--- config.mk ---
export PLATFORM = ihp-sg13g2
export DESIGN_NAME = if_fetch_unit
export DESIGN_NICKNAME = d
export VERILOG_FILES = /design/src/rtl/if_fetch_unit.sv
export SDC_FILE = /design/constraint.sdc
export NUM_CORES = 1
export LEC_CHECK = 0
export BUFFER_PORTS_ARGS = -buffer_cell sg13g2_buf_4
export CAP_MARGIN = 10
export CORE_MARGIN = 24
export CORE_UTILIZATION = 58
export DETAILED_ROUTE_END_ITERATION = 7
export GPL_TIMING_DRIVEN = 0
export PLACE_DENSITY = 0.88
export SLEW_MARGIN = 20
export SYNTH_ARGS = -nofsm -noshare
export SYNTH_HDL_FRONTEND = slang
export SYNTH_SLANG_ARGS = --single-unit
--- constraint.sdc ---
create_clock -name clk_i -period 4.2 [get_ports clk_i]
set_input_delay 0.21 -clock clk_i [delete_from_list [all_inputs] [get_ports clk_i]]
set_output_delay 0.21 -clock clk_i [all_outputs]
set_load 0.005 [all_outputs]
--- src/rtl/if_fetch_unit.sv ---
// -----------------------------------------------------------------------------
// if_fetch_unit
// Instruction fetch stage: owns the PC, issues one request at a time to a
// variable-latency instruction memory and hands address/instr/pc+4 packets to
// the IF/ID register. It honours hazard stalls and branch redirects, and raises
// the IF/ID flush when a redirect arrives.
//
// Ports
//   clk_i          clock, rising edge
//   rst_i          synchronous reset, active-low
//   stall_i        hazard stall, blocks the IF/ID load
//   redirect_i     branch/jump taken pulse
//   redirect_pc_i  redirect target (bits [1:0] ignored)
//   imem_req_o     request strobe (combinational)
//   imem_addr_o    request address (= PC register)
//   imem_rdata_i   instruction word
//   imem_rvalid_i  response valid
//   address_o      packet PC
//   instr_o        packet instruction
//   pc_add4_o      packet PC+4
//   ifid_write_o   IF/ID load enable (combinational)
//   flush_o        IF/ID flush (combinational, = redirect_i)
//   busy_o         a memory response is outstanding
// -----------------------------------------------------------------------------
module if_fetch_unit #(
  parameter logic [31:0] RESET_PC = 32'h0000_0000
) (
  input  logic        clk_i,
  input  logic        rst_i,
  input  logic        stall_i,
  input  logic        redirect_i,
  input  logic [31:0] redirect_pc_i,
  output logic        imem_req_o,
  output logic [31:0] imem_addr_o,
  input  logic [31:0] imem_rdata_i,
  input  logic        imem_rvalid_i,
  output logic [31:0] address_o,
  output logic [31:0] instr_o,
  output logic [31:0] pc_add4_o,
  output logic        ifid_write_o,
  output logic        flush_o,
  output logic        busy_o
);

  localparam int unsigned XLEN = 32;

  localparam logic [1:0] S_REQ  = 2'd0;
  localparam logic [1:0] S_WAIT = 2'd1;
  localparam logic [1:0] S_HOLD = 2'd2;
  localparam logic [1:0] S_DROP = 2'd3;

  localparam logic [XLEN-1:0] ALIGN_MASK = ~XLEN'(3);
  localparam logic [XLEN-1:0] PC_RESET   = RESET_PC & ALIGN_MASK;

  logic [1:0]      state_q, state_d;
  logic [XLEN-1:0] pc_q, pc_d;
  logic [XLEN-1:0] address_q, instr_q, pc_add4_q;
  logic [XLEN-1:0] pc_plus4;
  logic [XLEN-1:0] target_pc;
  logic            pkt_load;
  logic            req_c;
  logic            write_c;

  assign pc_plus4  = pc_q + XLEN'(4);
  assign target_pc = redirect_pc_i & ALIGN_MASK;

  // Next-state, next-PC and strobe decode.
  always_comb begin
    state_d  = state_q;
    pc_d     = pc_q;
    pkt_load = 1'b0;
    req_c    = 1'b0;
    write_c  = 1'b0;
    case (state_q)
      S_REQ: begin
        if (redirect_i) begin
          pc_d = target_pc;
        end else begin
          req_c   = 1'b1;
          state_d = S_WAIT;
        end
      end
      S_WAIT: begin
        if (redirect_i) begin
          pc_d    = target_pc;
          // Response already here: drop it now, otherwise drain it in S_DROP.
          state_d = imem_rvalid_i ? S_REQ : S_DROP;
        end else if (imem_rvalid_i) begin
          pkt_load = 1'b1;
          state_d  = S_HOLD;
        end
      end
      S_HOLD: begin
        if (redirect_i) begin
          pc_d    = target_pc;
          state_d = S_REQ;
        end else if (!stall_i) begin
          write_c = 1'b1;
          pc_d    = pc_plus4;
          state_d = S_REQ;
        end
      end
      S_DROP: begin
        if (redirect_i) begin
          pc_d = target_pc;
        end
        if (imem_rvalid_i) begin
          state_d = S_REQ;
        end
      end
    endcase
  end

  // State, PC and packet registers.
  always_ff @(posedge clk_i) begin
    if (!rst_i) begin
      state_q   <= S_REQ;
      pc_q      <= PC_RESET;
      address_q <= '0;
      instr_q   <= '0;
      pc_add4_q <= '0;
    end else begin
      state_q <= state_d;
      pc_q    <= pc_d;
      if (pkt_load) begin
        address_q <= pc_q;
        instr_q   <= imem_rdata_i;
        pc_add4_q <= pc_plus4;
      end
    end
  end

  // Strobes are suppressed while reset is held so nothing is issued or loaded.
  assign imem_req_o   = req_c & rst_i;
  assign ifid_write_o = write_c & rst_i;
  assign flush_o      = redirect_i;
  assign imem_addr_o  = pc_q;
  assign address_o    = address_q;
  assign instr_o      = instr_q;
  assign pc_add4_o    = pc_add4_q;
  assign busy_o       = (state_q == S_WAIT) || (state_q == S_DROP);

endmodule

==> results by stage, run 1 <==
Global routing:
- The maximum number of pins on one net before global-route repair is 17.
- For this run, the total global-route usage over all layers was measured as 0.1369.
- The via count of the first global-routing pass is 6876.
- The number of antenna violations at the first check in global routing is 0.
- The global-route wire length before repair is 54440 µm.
- The remaining global-route overflow is 0.

Die:
- Measured along the y axis, the die boundary spans 190.5 µm.
- The number of tap instances is 0.
- The die is 190.5 µm wide.
- The initial utilization of the core area, before any placement, comes to 0.5926.
- The count of standard-cell rows is 37.
- The floorplan step defined a core boundary enclosing 19870 µm².
- 201 I/O pins were placed.
- The die area is 36280 µm².

Setup path:
- STA classifies the critical path startpoint as a flip-flop.
- The type of element capturing the critical path is a primary output.
- Grouping stages by cell kind, the critical path spends the most delay in simple AND/OR/NAND/NOR gates.
- The worst setup path is of the flip-flop to primary output kind.
- Together, buffers and inverters on the worst path number 4.
- The largest stage delay on the critical path is 510 ps.
- The cell with the largest stage delay on the worst path is sg13g2_nor4_1.
- In this run the worst path has a maximum fanout of 8.
- The cell that appears most often on the critical path is sg13g2_buf_1.
- The critical path goes through buf_1, nor4_1, buf_1, buf_1, and2_1, buf_4.
- For the worst setup path, the data required time is 3990 ps.
- For the worst setup path, the data arrival time is 1880 ps.

STA:
- The worst hold slack is 18.45 ps.
- The slack of the critical path is 2106 ps.
- Setup violations remaining at the end of the flow were counted as 0.
- The number of max-fanout violations in the final report is 1.
- The portion of the clock cycle consumed by the worst path in the final layout is 0.4987.
- At the pin with the least slew margin, the transition time is 568.9 ps.
- Setup repair after global routing left no endpoint under its margin.
- The total count of hold-check failures in the final report is 0.
- In this run the tightest slew margin relative to its limit is 0.7731.
- The total negative setup slack is 0 ps.
- The max-slew violation count is 0.
- The minimum period implied by the final worst setup slack is 2094 ps.
- The clock arrives with 7.588 ps of skew.
- The top achievable clock speed is 477.5 MHz.

Placement:
- The HPWL after detailed placement is 27230 µm.
- Before CTS, the worst setup slack after placement is 2468 ps.
- Input and output buffers added on the ports amount to 191.
- The congestion estimate from routability-driven global placement came to 0.5647.

Route:
- The number of vias after detailed routing is 6924.
- The wire length per cell after detailed routing is 32.38 µm.
- The final wirelength is 37440 µm.
- The post-route DRC violation count is 0.
- The count of TritonRoute iterations in the first routing pass is 5.
- The detailed-route vias per instance is 5.990.
- The number of nets with antenna violations after routing is 0.
- The DRC violation total after the first TritonRoute iteration is 635.

Yosys:
- The post-synthesis cell count is 727.
- The post-synthesis share of cell area spent on and, or, nand and nor gates is 0.2125.
- Of the total synthesized cell area, the portion taken by XOR and XNOR cells is 0.04191.
- The combinational family with the most area after synthesis is simple AND/OR/NAND/NOR gates.
- The synthesized area per cell is 16.20 µm².
- The distinct cell type count after synthesis is 37.
- The synthesized flop and latch total is 124.
- After synthesis the cells add up to 11780 µm².
- Of the post-synthesis cell area, the part taken by muxes is 0.006163.
- The synthesized-area fraction occupied by ao, oa, aoi and oai cells is 0.1357.
- The sequential element share of the synthesized area is 0.5159.
- The count of yosys warnings during synthesis is 1.

Worst hold path:
- In this run the worst hold path is classified as primary input to flip-flop.

Clock network:
- The clock insertion delay at the later pin of the skew report is 370 ps.
- The count of H-tree levels built during CTS is 5.
- The total clock sinks is 124.
- The clock passes through at most 3 buffers.
- The CTS tree is done.
- TritonCTS created 49 clock buffers.
- Clock-pin slew was measured on the worst setup and hold paths at 20 ps.
- The root buffer selected by CTS is sg13g2_buf_8.

Run status:
- The run finished, with violations left.
- The final reports fail on max-fanout violations.

Pwr:
- In this run the power density over the cells is 202.1 nW/µm².
- The total chip power is 3.537 mW.
- The worst-case IR drop observed on VDD is 5.715 mV.
- In this run the static leakage power is 320.5 nW.

Final layout:
- Leaving out fill and tap cells, the most frequent cells in the layout are sg13g2_buf_4 (194), sg13g2_nand2_1 (138), sg13g2_dfrbpq_1 (124), sg13g2_tiehi (124), sg13g2_buf_1 (107).
- In the final layout, the share of cells above drive strength 1 is 0.2379.
- Counting the fill cells in the layout gives 633.
- Compared with the post-synthesis result, the final layout area differs by 48.60%.
- At the end of the flow, the number of nets in the layout was 1223.
- The library cell used most frequently in the layout, excluding fill and tap cells, is sg13g2_buf_4.
- The repair_antennas step left the layout with diodes totalling 0.

Flow run:
- The tool flagged a number of max-cap violations equal to 0.
## repair_timing
action,4_1_cts,5_1_grt
hold buffers,5,4
hold endpoints to repair,5,4
setup buffers,0,0
resized for setup,0,0
## synthesized netlist by cell type (all sizes together)
master	number	area, µm²
nand2	138	1002
dfrbpq	124	6075
a21oi	92	834.6
buf	87	938.0
o21ai	58	526.2
nor2	42	312.1
nor3	22	206.8
and2	20	181.4
nand3	20	181.4
xnor2	20	290.3
inv	15	81.65
xor2	14	203.2
a221oi	13	188.7
nor4	12	152.4
nand4	11	119.8
and3	7	88.91
and4	6	87.09
or2	5	47.17
mux2	4	72.58
nand2b	4	36.29
a21o	3	38.10
nor2b	2	18.14
or3	2	27.22
or4	2	29.03
a22oi	1	10.85
nand3b	1	12.70
tiehi	1	7.258
tielo	1	7.258
## state kept, by name, summed over array words and instances (netlist names)
| signal | cells |
|---|---|
| state_q | 2 |
| instr_o | 32 |
| imem_addr_o | 30 |
| address_o | 30 |
| pc_add4_o | 30 |
## power breakdown
part | internal, mW | switching, mW
Clock | 1.13 | 0.475
Sequential | 1.65 | 0.0223
Combinational | 0.125 | 0.134
## area by class of cell
class | count | area (µm²) | area share
plain buffers | 87 | 938.0 | 0.05361
clock buffers | 49 | 1504 | 0.08596
clock inverters | 4 | 21.77 | 0.001244
inverters | 15 | 81.65 | 0.004666
multi-input cells | 499 | 4667 | 0.2667
flip-flops and latches | 124 | 6075 | 0.3472
tie cells | 130 | 943.5 | 0.05392
repair buffers | 248 | 3268 | 0.1867
## tightest hold or removal path: stages
cell and delay, ps:
sg13g2_buf_4 60, sg13g2_nand2_1 30, sg13g2_a21oi_1 50
## routing by layer
metal / routed length [µm] / global-route usage / vias up / part of all wire
Metal5: 97 / 0 / - / 0.0026
Metal4: 2730 / 0.01009 / 12 / 0.073
Metal3: 16160 / 0.2085 / 395 / 0.43
Metal2: 18450 / 0.3457 / 3233 / 0.49
Metal1: - / - / 3284 / -
## final timing paths
check                                       from               to  slack (ps)  cells after the start
worst max-delay path                  state_q[0]     ifid_write_o        2110                      6
worst min-delay path            imem_rdata_i[17]      instr_o[17]          20                      3
worst max register to register   imem_addr_o[10]  imem_addr_o[20]        2330                     10
worst min register to register       instr_o[20]      instr_o[20]         300                      2
## stage by stage
step / std cells / instance area, µm² / util
2_1_floorplan: 855 / 12700 / -
3_3_place_gp: 1046 / 15480 / 0.7789
3_5_place_dp: 1094 / 15830 / 0.7964
4_1_cts: 1152 / 17430 / 0.8773
5_1_grt: 1156 / 17500 / 0.8806
6_report: 1156 / 17500 / 0.8806
## cell families (layout without fill, tap and decap cells)
logic type,count (synthesis),after routing
xor gates and xnor gates,34,34
AOI/OAI and AO/OA,167,167
and+or+nand+nor,294,294
other,2,130
DFF,124,124
muxes,4,4
buffers and inverters,102,403
Note: power is estimated with default switching activity, not from simulation.
==> run 2: changes to the inputs <==
Settings changed: ABC_AREA set to 1, CORE_UTILIZATION 58 to 47, PLACE_DENSITY 0.88 to 0.78.
Clock period 4.2 ns to 1.9 ns, I/O delays scaled along.
==> run 2 against run 1 <==
  * The flow finishes with violations (max-fanout violations, negative setup slack)
  * Count of clock-buffer cells in the layout grew 2
  * Critical endpoint is now imem_addr_o[29]
  * Global-route usage down 2.4 points
  * Largest cell class unchanged
  * Synthesized area is 9.8% lower
  * Core utilization shrank 9.4 points
  * Via count shrank 8.6%
  * Non-clock buffer count grew 53
  * Clock skew decreased by 2.2 ps
  * Combinational power rose to 4.7 times the previous value
  * Sequential share of layout area grew 0.19 points
  * Wire length down 11%
  * Hold slack lost 1.2 ps
==> results by stage, run 2 <==
Clock network:
- The total clock sinks is 124 (unchanged).
- The root buffer selected by CTS is sg13g2_buf_8.
- The post-CTS clock slew at the launch and capture registers of the worst setup and hold paths is 30 ps (about the same).
- The count of H-tree levels built during CTS is 5 (unchanged).
- The CTS tree is done.
- The TritonCTS buffer count was 49 (unchanged).
- The clock insertion delay at the later pin of the skew report came to 370 ps (about the same).
- The deepest clock path buffer count is 3 (unchanged).

Worst hold path:
- The worst hold path belongs to the class primary input to flip-flop.

Route:
- The DRC violation total after the first TritonRoute iteration came to 539 (-15%).
- The wire length per cell after detailed routing is 28.57 µm (-12%).
- The number of vias after detailed routing is 6326 (-8.6%).
- The final wirelength was 33310 µm (-11%).
- The count of TritonRoute iterations in the first routing pass is 5 (unchanged).
- The detailed-route vias per instance is 5.425 (-9.4%).
- The number of nets with antenna violations after routing came to 0 (unchanged).
- The post-route DRC violation count is 0 (unchanged).

Die:
- The core region area came to 22150 µm² (+11%).
- The die span in x is 198.4 µm (+4.1%).
- The vertical die dimension was 198.4 µm (+4.1%).
- The die area is 39350 µm² (+8.4%).
- The count of standard-cell rows is 39 (+5.4%).
- The initial cell density of the core is 0.4798 (-0.1128).
- The number of tap instances was 0 (unchanged).
- The number of placed I/O pins is 201 (unchanged).

Global routing:
- The remaining global-route overflow is 0 (unchanged).
- The via count of the first global-routing pass is 6355 (-7.6%).
- The global-route total usage across every layer is 0.1130 (-0.02396).
- The maximum number of pins on one net before global-route repair is 17 (unchanged).
- The number of antenna violations at the first check in global routing is 0 (unchanged).
- The global-route wire length before repair is 48770 µm (-10%).

Yosys:
- The sequential element share of the synthesized area was 0.5716 (+0.05575).
- The most frequent cell after synthesis is sg13g2_o21ai_1.
- The fraction of post-synthesis cell area in the top cell type by area is 0.5716 (+0.05575).
- The synthesized flop and latch total is 124 (unchanged).
- Sorting the synthesized cells by area gives the leading types as sg13g2_dfrbpq_1 (57%), sg13g2_o21ai_1 (11%), sg13g2_a21oi_1 (11%).
- After synthesis, the most frequently instantiated cells are sg13g2_o21ai_1 (127), sg13g2_dfrbpq_1 (124), sg13g2_a21oi_1 (123).
- The count of yosys warnings during synthesis is 1 (unchanged).
- The post-synthesis cell count was 651 (-10%).
- The biggest area contributor in the post-synthesis netlist is sg13g2_dfrbpq_1.
- The synthesized area per cell is 16.32 µm² (+0.78%).
- The area of the mapped netlist was 10630 µm² (-9.8%).
- The distinct cell type count after synthesis was 28 (-24%).
- The dominant synthesized flop cell is sg13g2_dfrbpq_1.

Pwr:
- The peak supply drop is 27.44 mV (+380%).
- The total chip power is 8.827 mW (+150%).
- The leakage component of the power is 457.1 nW (+43%).
- The power per standard cell area is 506.6 nW/µm² (+150%).

STA:
- Counting I/O delays and the setup requirement, the final critical path takes 2265 ps.
- The pin slew with the least headroom to its limit is 354.2 ps (-214.7 ps).
- Dividing the final minimum period by the clock period gives 1.192.
- The total count of hold-check failures in the final report is 0 (unchanged).
- The number of max-fanout violations in the final report is 1 (unchanged).
- The slack of the critical path is -364.6 ps (-2470 ps).
- The top achievable clock speed is 441.6 MHz.
- Setup repair after global routing could not meet its margin everywhere.
- The final setup violation count came to 29 (+29).
- The relative max-transition margin was 0.8587 (+0.08564).
- The post-route clock skew is 5.434 ps (-2.155 ps).
- The worst hold slack is 17.24 ps (-1.209 ps).
- The max-slew violation count came to 0 (unchanged).

Final layout:
- The antenna cell count is 0 (unchanged).
- The area added between synthesis and finish is 63.96%.
- The total non-filler cell area in the finished layout is 17420 µm² (-0.43%).
- The number of cells in the finished layout apart from fillers is 1166 (+0.87%).
- The net count reported at finish is 1231 (+0.65%).
- Leaving out fill and tap cells, the most frequent cells in the layout are sg13g2_buf_4 (194), sg13g2_buf_1 (135), sg13g2_o21ai_1 (127).
- The number of flip-flops under the largest register name was 32 (unchanged).
- The total of fill cells in the finished design was 905 (+43%).
- The library cell used most frequently in the layout, excluding fill and tap cells, is sg13g2_buf_4.
- The share of cells above drive strength 1 is 0.2470 (+0.009109).

Setup path:
- The required time reported for the critical path endpoint was 2140 ps (-1850 ps).
- The worst path arrival time is 2500 ps (+620 ps).
- The setup path with the least slack is of type flip-flop to flip-flop.
- The type of element capturing the critical path is a flip-flop.
- The largest driver fanout on the critical path came to 4 (-4).
- The launching element type of the critical path is a flip-flop.

Placement:
- The placement-stage worst setup slack is -843.4 ps (-3312 ps).
- The HPWL after detailed placement was 24300 µm (-11%).
- The instance area at placement came to 14630 µm² (-7.6%).
- The cell count after placement is 1012 (-7.5%).
- The number of buffer cells added on primary ports is 190 (-0.52%).
- The routability-driven placement congestion ratio was 0.5840 (+3.4%).

Run status:
- The checks that failed: max-fanout violations, negative setup slack.
- The flow ran to the end, but the final reports show violations.

Flow run:
- The number of max-capacitance violations reported is 0 (unchanged).
==> run 2: cell types whose count changed in the layout (fill, tap and decap cells not counted), moves of 24 or more <==
cell / previous run / this run
sg13g2_nand2_1: 138 / 33
sg13g2_inv_1: 19 / 93
sg13g2_o21ai_1: 58 / 127
sg13g2_dlygate4sd3_1: 9 / 45
sg13g2_nor2_1: 40 / 8
sg13g2_buf_1: 107 / 135
sg13g2_a21oi_1: 92 / 116
==> run 2: final timing paths <==
check | from | endpoint | slack, ps | cells after the start
max | imem_addr_o[4] | imem_addr_o[29] | -360 | 18
min | redirect_pc_i[24] | imem_addr_o[24] | 20 | 4
max reg2reg | imem_addr_o[4] | imem_addr_o[29] | -360 | 18
min reg2reg | address_o[19] | address_o[19] | 290 | 2
==> run 2: cell type report <==
class,count,area [µm²],share of cell area
sequential,124,6082,0.3491
timing repair buffer,332,4249,0.2439
multi-input combinational,377,3669,0.2106
clock buffer,51,1519,0.08716
tie,130,943.5,0.05415
inverter,92,513.5,0.02947
buffer,56,426.4,0.02447
clock inverter,4,21.77,0.001250
==> run 2: power by group <==
part / internal [mW] / switching [mW]
registers: 3.93 / 0.143
clock network: 2.51 / 1.02
logic: 0.607 / 0.613
==> run 2: repair_timing <==
action / in CTS / in global routing
setup buffers: 70 / 12
endpoints found under the hold margin: 44 / 0
resized for setup: 13 / 24
setup endpoints to repair: 49 / 59
hold buffers: 45 / 0
pin swaps: 11 / 17
==> run 2: critical path, cell delays in order (launching register included) <==
cell	delay, ps
sg13g2_dfrbpq_2	200
sg13g2_inv_4	40
sg13g2_nor3_2	130
sg13g2_nand4_1	150
sg13g2_buf_2	130
sg13g2_nor3_2	110
sg13g2_nand4_1	110
sg13g2_buf_4	110
sg13g2_nor3_2	90
sg13g2_nand4_1	120
sg13g2_buf_4	110
sg13g2_nor3_2	110
sg13g2_nand4_1	120
sg13g2_buf_2	130
sg13g2_nor2_2	90
sg13g2_nand2_2	60
sg13g2_xnor2_1	140
sg13g2_o21ai_1	120
sg13g2_a21oi_1	80
==> run 2: metrics by stage <==
step	utilization	setup TNS [ps]
finish	0.7867	-5438
global route	0.7867	-8477
CTS	0.7849	-6494
floorplan	-	-2937
global placement	0.6464	-11620
detailed placement	0.6605	-13540
==> run 2: per-layer routing <==
metal / vias up / track usage / wire length [µm]
Metal1: 3186 / - / -
Metal2: 2899 / 0.2767 / 16780
Metal3: 239 / 0.1790 / 14800
Metal4: 2 / 0.007571 / 1714
Metal5: - / 0 / 6
==> run 2: kinds of logic (layout without fill, tap and decap cells) <==
kind of cell | Yosys count | in the layout | share of synthesized area
AND/OR/NAND/NOR | 82 | 82 | 0.06778
buffers and inverters | 148 | 535 | 0.08725
AO/OA/AOI/OAI | 277 | 277 | 0.2474
other | 2 | 130 | 0.001366
flip-flops | 124 | 124 | 0.5716
XOR/XNOR | 18 | 18 | 0.02459
